===== src/rtl/univ_shift_pkg.sv =====
// Shared types for the universal shift sequencer.
//   state_t : sequencer FSM states (IDLE / SHIFT / DONE)
//   mode_t  : per-step fill mode, encodings fixed at 00/01/10/11
package univ_shift_pkg;

    typedef enum logic [1:0] {
        IDLE  = 2'b00,
        SHIFT = 2'b01,
        DONE  = 2'b10
    } state_t;

    typedef enum logic [1:0] {
        MODE_FILL  = 2'b00,   // fill with serial input
        MODE_ROT   = 2'b01,   // rotate: exiting bit re-enters
        MODE_ARITH = 2'b10,   // arithmetic right (sign fill), zero fill left
        MODE_RSVD  = 2'b11    // treated as MODE_FILL
    } mode_t;

endpackage


===== src/rtl/usr_step_unit.sv =====
// Single-step combinational shifter for univ_shift_seq.
// Ports:
//   po      in  current register contents
//   dir     in  0 = left (toward MSB), 1 = right
//   mode    in  fill mode (mode_t)
//   sin     in  serial fill bit
//   po_next out register contents after one step
//   bit_out out bit shifted out by this step
// Build option: UNIV_SHIFT_SEQ_ARITH_EN enables the sign-fill mode; without
// it MODE_ARITH falls through to serial fill and no sign logic exists.
module usr_step_unit
    import univ_shift_pkg::*;
#(
    parameter int WIDTH = 16
) (
    input  logic [WIDTH-1:0] po,
    input  logic             dir,
    input  mode_t            mode,
    input  logic             sin,
    output logic [WIDTH-1:0] po_next,
    output logic             bit_out
);

    logic fill;

    always_comb begin
        bit_out = dir ? po[0] : po[WIDTH-1];
        fill    = sin;
        case (mode)
            MODE_ROT:   fill = bit_out;
`ifdef UNIV_SHIFT_SEQ_ARITH_EN
            MODE_ARITH: fill = dir ? po[WIDTH-1] : 1'b0;
`endif
            default:    fill = sin;
        endcase
        po_next = dir ? {fill, po[WIDTH-1:1]} : {po[WIDTH-2:0], fill};
    end

endmodule


===== src/rtl/univ_shift_seq.sv =====
// Universal shift register with a multi-step shift sequencer.
// Ports:
//   clk   in  clock, rising edge
//   rst   in  asynchronous active-high reset
//   iz    in  synchronous clear of po (aborts a shift in progress)
//   ld    in  parallel load of pi (IDLE only)
//   pi    in  parallel load data
//   start in  begin a shift of min(cnt, WIDTH) single-bit steps
//   cnt   in  step count
//   dir   in  0 = left, 1 = right
//   mode  in  00 fill sin, 01 rotate, 10 arithmetic right, 11 as 00
//   sin   in  serial fill bit, sampled every step
//   po    out register contents
//   sout  out last bit shifted out (registered)
//   busy  out high while shifting
//   done  out one-cycle completion pulse
// Build option: UNIV_SHIFT_SEQ_ARITH_EN enables arithmetic mode 10
// (otherwise mode 10 behaves as mode 00).
//
// state | meaning
// IDLE  | waiting; iz > ld > start
// SHIFT | one step per cycle until the remaining count reaches zero
// DONE  | one-cycle completion pulse, then back to IDLE
module univ_shift_seq
    import univ_shift_pkg::*;
#(
    parameter  int WIDTH = 16,
    localparam int CNT_W = $clog2(WIDTH + 1)
) (
    input  logic             clk,
    input  logic             rst,
    input  logic             iz,
    input  logic             ld,
    input  logic [WIDTH-1:0] pi,
    input  logic             start,
    input  logic [CNT_W-1:0] cnt,
    input  logic             dir,
    input  logic [1:0]       mode,
    input  logic             sin,
    output logic [WIDTH-1:0] po,
    output logic             sout,
    output logic             busy,
    output logic             done
);

    localparam logic [CNT_W-1:0] WIDTH_CNT = CNT_W'(WIDTH);

    state_t           state;
    logic [CNT_W-1:0] remain;
    logic             dir_q;
    mode_t            mode_q;
    logic [CNT_W-1:0] cnt_sat;
    logic [WIDTH-1:0] step_po;
    logic             step_out;

    // Counts beyond WIDTH would only repeat work for fill modes; saturate.
    assign cnt_sat = (cnt > WIDTH_CNT) ? WIDTH_CNT : cnt;

    usr_step_unit #(
        .WIDTH (WIDTH)
    ) u_step (
        .po      (po),
        .dir     (dir_q),
        .mode    (mode_q),
        .sin     (sin),
        .po_next (step_po),
        .bit_out (step_out)
    );

    always_ff @(posedge clk or posedge rst) begin
        if (rst) begin
            state  <= IDLE;
            po     <= '0;
            sout   <= 1'b0;
            remain <= '0;
            dir_q  <= 1'b0;
            mode_q <= MODE_FILL;
        end else begin
            case (state)
                IDLE: begin
                    if (iz) begin
                        po <= '0;
                    end else if (ld) begin
                        po <= pi;
                    end else if (start) begin
                        dir_q  <= dir;
                        mode_q <= mode_t'(mode);
                        if (cnt == '0) begin
                            state <= DONE;
                        end else begin
                            remain <= cnt_sat;
                            state  <= SHIFT;
                        end
                    end
                end
                SHIFT: begin
                    if (iz) begin
                        po     <= '0;
                        remain <= '0;
                        state  <= IDLE;
                    end else begin
                        po     <= step_po;
                        sout   <= step_out;
                        remain <= remain - CNT_W'(1);
                        if (remain == CNT_W'(1))
                            state <= DONE;
                    end
                end
                DONE: begin
                    if (iz)
                        po <= '0;
                    state <= IDLE;
                end
                default: state <= IDLE;
            endcase
        end
    end

    // Pure decodes of the state register: no input-to-output path.
    assign busy = (state == SHIFT);
    assign done = (state == DONE);

endmodule


===== config.mk =====
export PLATFORM = ihp-sg13g2
export DESIGN_NAME = univ_shift_seq
export DESIGN_NICKNAME = d
export VERILOG_FILES = /design/src/rtl/univ_shift_pkg.sv /design/src/rtl/usr_step_unit.sv /design/src/rtl/univ_shift_seq.sv
export SDC_FILE = /design/constraint.sdc
export NUM_CORES = 1
export LEC_CHECK = 0
export ABC_AREA = 1
export BUFFER_PORTS_ARGS = -buffer_cell sg13g2_buf_4
export CORE_MARGIN = 17
export CORE_UTILIZATION = 40
export DETAILED_ROUTE_END_ITERATION = 16
export PLACE_DENSITY = 0.65
export REMOVE_ABC_BUFFERS = 1
export SLEW_MARGIN = 20
export SYNTH_ARGS = -nofsm -noshare
export SYNTH_HDL_FRONTEND = slang
export SYNTH_SLANG_ARGS = --single-unit

===== constraint.sdc =====
create_clock -name clk -period 0.91 [get_ports clk]
set_input_delay 0.091 -clock clk [delete_from_list [all_inputs] [get_ports clk]]
set_output_delay 0.091 -clock clk [all_outputs]
set_load 0.05 [all_outputs]

==> impl_results.md, run 1 <==
* Routed length per instance at between 20 and 25 µm
* Initial antenna violation count at 0
* CTS tree: done
* Port bufs at between 40 and 50
* Die height at between 100 and 150 µm
* Critical Path AT at 0.98 ns
* Sequential fraction of the synthesis area at approximately 42%
* Initial core utilization at between 40% and 50%
* Syn. warnings at 1
* Most frequent cells in the layout: 59 x nand2_1, 55 x buf_4, 28 x a21oi_1
* Kind of critical path: reg2reg
* GRT Total Usage at 6.10%
* First-pass GRT wire length at around 10000 µm
* CTS Buf Count at 5
* Mapped Cells at 234
* Residual DRC at 0
* Fin. Hold Viols at 0
* Antenna-violating nets left at 0
* FP Rows at 22
* Count of cell types in the netlist at 24
* Clk buf depth at 2
* Avg Synthesized Cell Area at 13.3 µm²
* Worst Tran Pin Value at ~0.23 ns
* Tap Count at 0
* Area of the core at 7300 µm²
* RSZ-0062 raised after global routing: true
* Root Buffer Master: buf_4
* Max-cap viol count at 0
* Global route overflow at 0
* Post-synthesis register bit count at 27
* Cells after DPL at between 300 and 400
* Worst Reg-to-Reg Cells at 9
* Number of hold buffers added after CTS at 0
* Clk sinks at 27
* DR vias at around 1700
* RD Place Congestion at between 0.4 and 0.5
* Detailed Place HPWL at 5130 µm
* Worst Hold Class: in2reg
* Vias/cell at ~5.3
* Period utilization at 98.1%
* Non-Filler Instances at roughly 310
* Hold path depth at 3
* VDD IR max at about 0.016 V
* DR iter-0 viols at roughly 70
* Vias in the first global route at 1741
* Relative slew margins at 90.6%
* Crit path time final at 0.893 ns
* Fin. max-slew vios at 0
* Most common cell after layout, fill and taps aside: nand2_1
* PwrDens at around 1500 nW/µm²
* N_diodes at 0
* Layout Nets at 343
* Critical Path Source Type: flop
* Die width at between 100 and 150 µm
* I/O pin total at 49
* Layout area overhead at 36.0%
* Largest net degree at the start of global routing at 9
* Pleak at approximately 220 nW
* Die area at around 15000 µm²
* CTS HTree Levels at 2
* Max Fclk at ~1.1 GHz
* Clk_skew at 0.00420 ns
* Status: finished clean
* Post-Syn Area at roughly 3100 µm²
* Crit path required time at 0.99 ns
* Setup violations, final at 0
* Worst Path Max Fanout at 8
* Clk Latency, worst-skew pair at approximately 0.2 ns
* CP endpoint kind: flop
* Clock slew at reported path FFs at roughly 0.05 ns
* Pwr Total at 6.25 mW
* First-pass iteration count of the detailed router at 4
* Max-fanout violation count at 0
* Final WL at ~6500 µm
* Ratio of cells with drive above 1 in the final layout at a little over a third
==> cell usage after synthesis <==
master,n,area (µm²)
mux2_2,1,20.0
nor2b_1,1,9.07
inv_1,25,136
mux2_1,1,18.1
nand2_1,68,494
nor2_1,11,79.8
buf_4,2,29.0
xnor2_1,1,14.5
nand3_1,8,72.6
a21oi_2,8,116
nor3_1,2,18.1
nor2_2,5,54.4
nor3_2,1,16.3
a22oi_1,2,21.7
o21ai_1,21,191
buf_2,4,36.3
buf_8,3,70.8
nand2_2,6,65.3
nand2b_1,1,9.07
a21oi_1,31,281
inv_4,1,10.9
dfrbpq_1,27,1320
nand4_1,1,10.9
inv_2,3,21.8
==> cells by family after synthesis <==
group	count (synthesis)	share of synthesized area (%)
and+or+nand+nor	104	26.6
AOI/OAI and AO/OA	62	19.5
buffers and inverters	38	9.77
DFF	27	42.4
muxes	2	1.22
xor gates and xnor gates	1	0.465
==> report_power, final <==
group | switching, mW | internal, mW
clock | 0.265 | 0.207
combinational | 1.84 | 1.32
sequential | 0.290 | 2.33
total | 2.40 | 3.85
==> routing by layer <==
layer,GRT usage [%],wire (µm),vias up
Metal1,-,-,931
Metal2,15.1,3450,697
Metal3,9.83,2850,27
Metal4,0.0640,153,0
Metal5,0,0,-
==> repair_timing <==
item | 4_1_cts | 5_1_grt
endpoints found under the setup margin | 15 | 24
pin swaps | 0 | 6
resized for setup | 3 | 24
setup buffers | 0 | 4
==> final cells by class <==
cell class / instances / area (µm²)
Clock buffer: 5 / 72.6
Multi-Input combinational cell: 169 / 1550
Fill cell: 429 / 3060
Inverter: 29 / 169
Sequential cell: 27 / 1330
Clock inverter: 1 / 5.44
Timing Repair Buffer: 81 / 1120
==> flip-flops by register name (all words and copies together), names as in the netlist <==
| register | flops |
|---|---|
| sout | 1 |
| dir_q | 1 |
| remain | 5 |
| state | 2 |
| mode_q | 2 |
| po | 16 |
==> worst paths after layout <==
path	start	end	slack [ns]
worst max register to register	state[1]$_DFFE_PP0P_	po[8]$_DFFE_PP0P_	0.02
worst max-delay path	state[1]$_DFFE_PP0P_	po[8]$_DFFE_PP0P_	0.02
max in group asynchronous	rst	remain[2]$_DFFE_PP0P_	0.41
worst min register to register	mode_q[0]$_DFFE_PP0P_	mode_q[0]$_DFFE_PP0P_	0.32
worst min-delay path	pi[12]	po[12]$_DFFE_PP0P_	0.06
min in group asynchronous	rst	po[10]$_DFFE_PP0P_	0.18
==> per-stage QoR <==
step / util [%] / cell area, µm² / hold slack (ns) / setup TNS [ns] / worst slack (ns)
2_1_floorplan: - / 2980 / 0.205 / -1.37 / -0.123
5_1_grt: 58.1 / 4240 / 0.0548 / -0.381 / -0.0529
3_5_place_dp: 54.5 / 3980 / 0.274 / -0.172 / -0.0283
4_1_cts: 55.7 / 4070 / 0.0571 / -0.0123 / -0.00951
3_3_place_gp: 54.5 / 3980 / 0.271 / 0 / 0.00587
6_report: 58.1 / 4240 / 0.0630 / 0 / 0.0170
==> critical path, cell delays in order, from the launching register on <==
cell and delay, ns:
dfrbpq_2 0.21, inv_4 0.04, nand2_2 0.06, nor2_2 0.08, buf_8 0.09, buf_8 0.08
nand2_1 0.05, nand2_1 0.04, a21oi_1 0.05, a21oi_2 0.06
Power figures use the tool's default switching activity.
==> run 2, diff against run 1 <==
--- a/config.mk
+++ b/config.mk
@@ -6,11 +6,10 @@
 export NUM_CORES = 1
 export LEC_CHECK = 0
 export ABC_AREA = 1
-export BUFFER_PORTS_ARGS = -buffer_cell sg13g2_buf_4
+export BUFFER_PORTS_ARGS = -buffer_cell sg13g2_buf_1
 export CORE_MARGIN = 17
 export CORE_UTILIZATION = 40
 export DETAILED_ROUTE_END_ITERATION = 16
-export PLACE_DENSITY = 0.65
 export REMOVE_ABC_BUFFERS = 1
 export SLEW_MARGIN = 20
 export SYNTH_ARGS = -nofsm -noshare
==> constraint.sdc (replaced) <==
create_clock -name clk -period 1 [get_ports clk]
set_input_delay 0.1 -clock clk [delete_from_list [all_inputs] [get_ports clk]]
set_output_delay 0.1 -clock clk [all_outputs]
set_load 0.05 [all_outputs]
==> run 2 against run 1 <==
Effect of this change:
- critical path depth is 1 lower
- global-route usage is 0.20 points lower
- clock skew is 0.0013 ns lower
- die area stayed put
- first-iteration DRC count is 23% higher
- worst setup slack better by 0.042 ns
- core utilization is 8.3 points lower
- sequential power is 9.2% lower
- via count is 1.8% lower
- non-clock buffer count is 11 lower
- final area is 14% lower
- power is 18% lower
- largest power group is now sequential cells
==> impl_results.md, run 2 (synthesis results as in run 1) <==
* Status: finished clean
* Ratio of cells with drive above 1 in the final layout at between 10% and 20%
* Final Util at between 40% and 50%
* Most common cell after layout, fill and taps aside: nand2_1
* Most frequent cells in the layout: 68 x nand2_1, 59 x buf_1, 31 x a21oi_1
* Critical Path AT at between 1 and 1.5 ns
* Die height at about 120 µm
* Setup_tns at 0 ns
* Final WL at ~6200 µm
* Global route overflow at 0
* Clk Latency, worst-skew pair at about 0.20 ns
* Die width at roughly 120 µm
* Layout area overhead at 16.5%
* Biggest register: po
* Die area at approximately 15000 µm²
* Max Fclk at 1.06 GHz
* RSZ-0062 raised after global routing: true
* Vias in the first global route at 1738
* Number of hold buffers added after CTS at 0
* Clk_skew at a little under 0.003 ns
* Worst Hold Class: in2reg
* Clock slew at reported path FFs at 0.05 ns
* Pleak at around 240 nW
* Initial core utilization at 42.7%
* Fin. max-slew vios at 0
* Relative slew margins at roughly nine tenths
* Post-DP Area at approximately 3500 µm²
* Vias/cell at roughly 5.4
* Worst Tran Pin Value at about 0.23 ns
* CTS HTree Levels at 2
* Root Buffer Master: buf_4
* Area of the core at 7300 µm²
* Crit path required time at approximately 1.1 ns
* Tap Count at 0
* P_int at between 3 and 4 mW
* Worst Path Max Fanout at 8
* Cells after DPL at around 290
* Clk buf depth at 2
* FP Rows at 22
* GRT Total Usage at slightly below 6%
* Layout Nets at 332
* Clock share of power at under 10%
* Register area at about 1300 µm²
* Critical Path Source Type: flop
* CTS Buf Count at 5
* Biggest regs: po: 16 flops, remain: 5 flops
* DR iter-0 viols at 87
* Port bufs at 48
* Non-Filler Instances at around 300
* I/O pin total at 49
* Kind of critical path: reg2reg
* Flop pwr share at ~46%
* Max-fanout violation count at 0
* Antenna-violating nets left at 0
* Detailed Place HPWL at just over 5000 µm
* Setup violations, final at 0
* Initial antenna violation count at 0
* # fillers at about 470
* Largest net degree at the start of global routing at 9
* VDD IR max at 0.0101 V
* First-pass GRT wire length at between 9000 and 10000 µm
* Residual DRC at 0
* CTS tree: done
* Pwr Total at between 5 and 6 mW
* Period utilization at 94.1%
* Switching power at 2.07 mW
* Max-cap viol count at 0
* Fin. Hold Viols at 0
* Design Area, Final at about 3600 µm²
* First-pass iteration count of the detailed router at 4
* Switching Share at between 40% and 50%
* N_diodes at 0
* CP endpoint kind: flop
* Comb power frac at around 46%
* RD Place Congestion at just under 0.5
* Max reg flops at 16
* Routed length per instance at about 21 µm
* Clk sinks at 27
* PwrDens at approximately 1400 nW/µm²
* DR vias at about 1600
* Crit path time final at ~0.94 ns
* Multi-input combinational cell area at around 1500 µm²
## run 2: cell type report
class / count / area share [%]
clock buffers: 5 / 2.00
clock inverters: 1 / 0.150
inverters: 29 / 4.65
multi-input cells: 169 / 41.1
flip-flops and latches: 27 / 36.5
repair buffers: 70 / 15.6
## run 2: final timing paths
| check | from | end | slack (ns) | cells after the start |
|---|---|---|---|---|
| max | state[1]$_DFFE_PP0P_ | po[3]$_DFFE_PP0P_ | 0.06 | 8 |
| min | mode[0] | mode_q[0]$_DFFE_PP0P_ | 0.07 | 3 |
| max reg2reg | state[1]$_DFFE_PP0P_ | po[3]$_DFFE_PP0P_ | 0.06 | 8 |
| min reg2reg | remain[3]$_DFFE_PP0P_ | remain[3]$_DFFE_PP0P_ | 0.31 | 2 |
| max in group asynchronous | rst | po[2]$_DFFE_PP0P_ | 0.53 | 3 |
| min in group asynchronous | rst | po[10]$_DFFE_PP0P_ | 0.17 | 2 |
## run 2: per-layer routing
metal	up-vias	GRT usage, %	wire [µm]	part of all wire (%)
Metal1	908	-	-	-
Metal2	693	13.7	3130	50
Metal3	24	9.80	2900	47
Metal4	0	0.608	195	3.1
Metal5	-	0	0	0
## run 2: per-stage QoR
stage	hold WS, ns	worst slack [ns]
final	0.0701	0.0594
after CTS	0.0609	0.00118
after global placement	0.276	0.0666
after detailed placement	0.278	0.0249
after global routing	0.0704	-0.0312
after floorplan	0.214	-0.0330
## run 2: repair_timing
action | in CTS | in global routing
setup endpoints to repair | 0 | 21
endpoints found under the hold margin | 0 | 0
setup buffers | 0 | 2
gates resized for setup | 0 | 5
## run 2: critical path, cell delays in order (launching register included)
cell and delay, ns:
dfrbpq_2 0.22, inv_4 0.04, nand2_2 0.07, nor2_2 0.13, buf_4 0.16, nand2_1 0.06, nand2_1 0.04, a21oi_1 0.03
a21oi_1 0.08
## run 2: power groups by stage
stage          clock [mW]  sequential, mW  combinational (mW)
6_report            0.417            2.38                2.34
5_1_grt             0.476            2.43                2.61
4_1_cts             0.436            2.38                2.33
3_5_place_dp            0            2.39                2.32
3_3_place_gp            0            2.39                2.30
2_1_floorplan           0            2.87                1.14
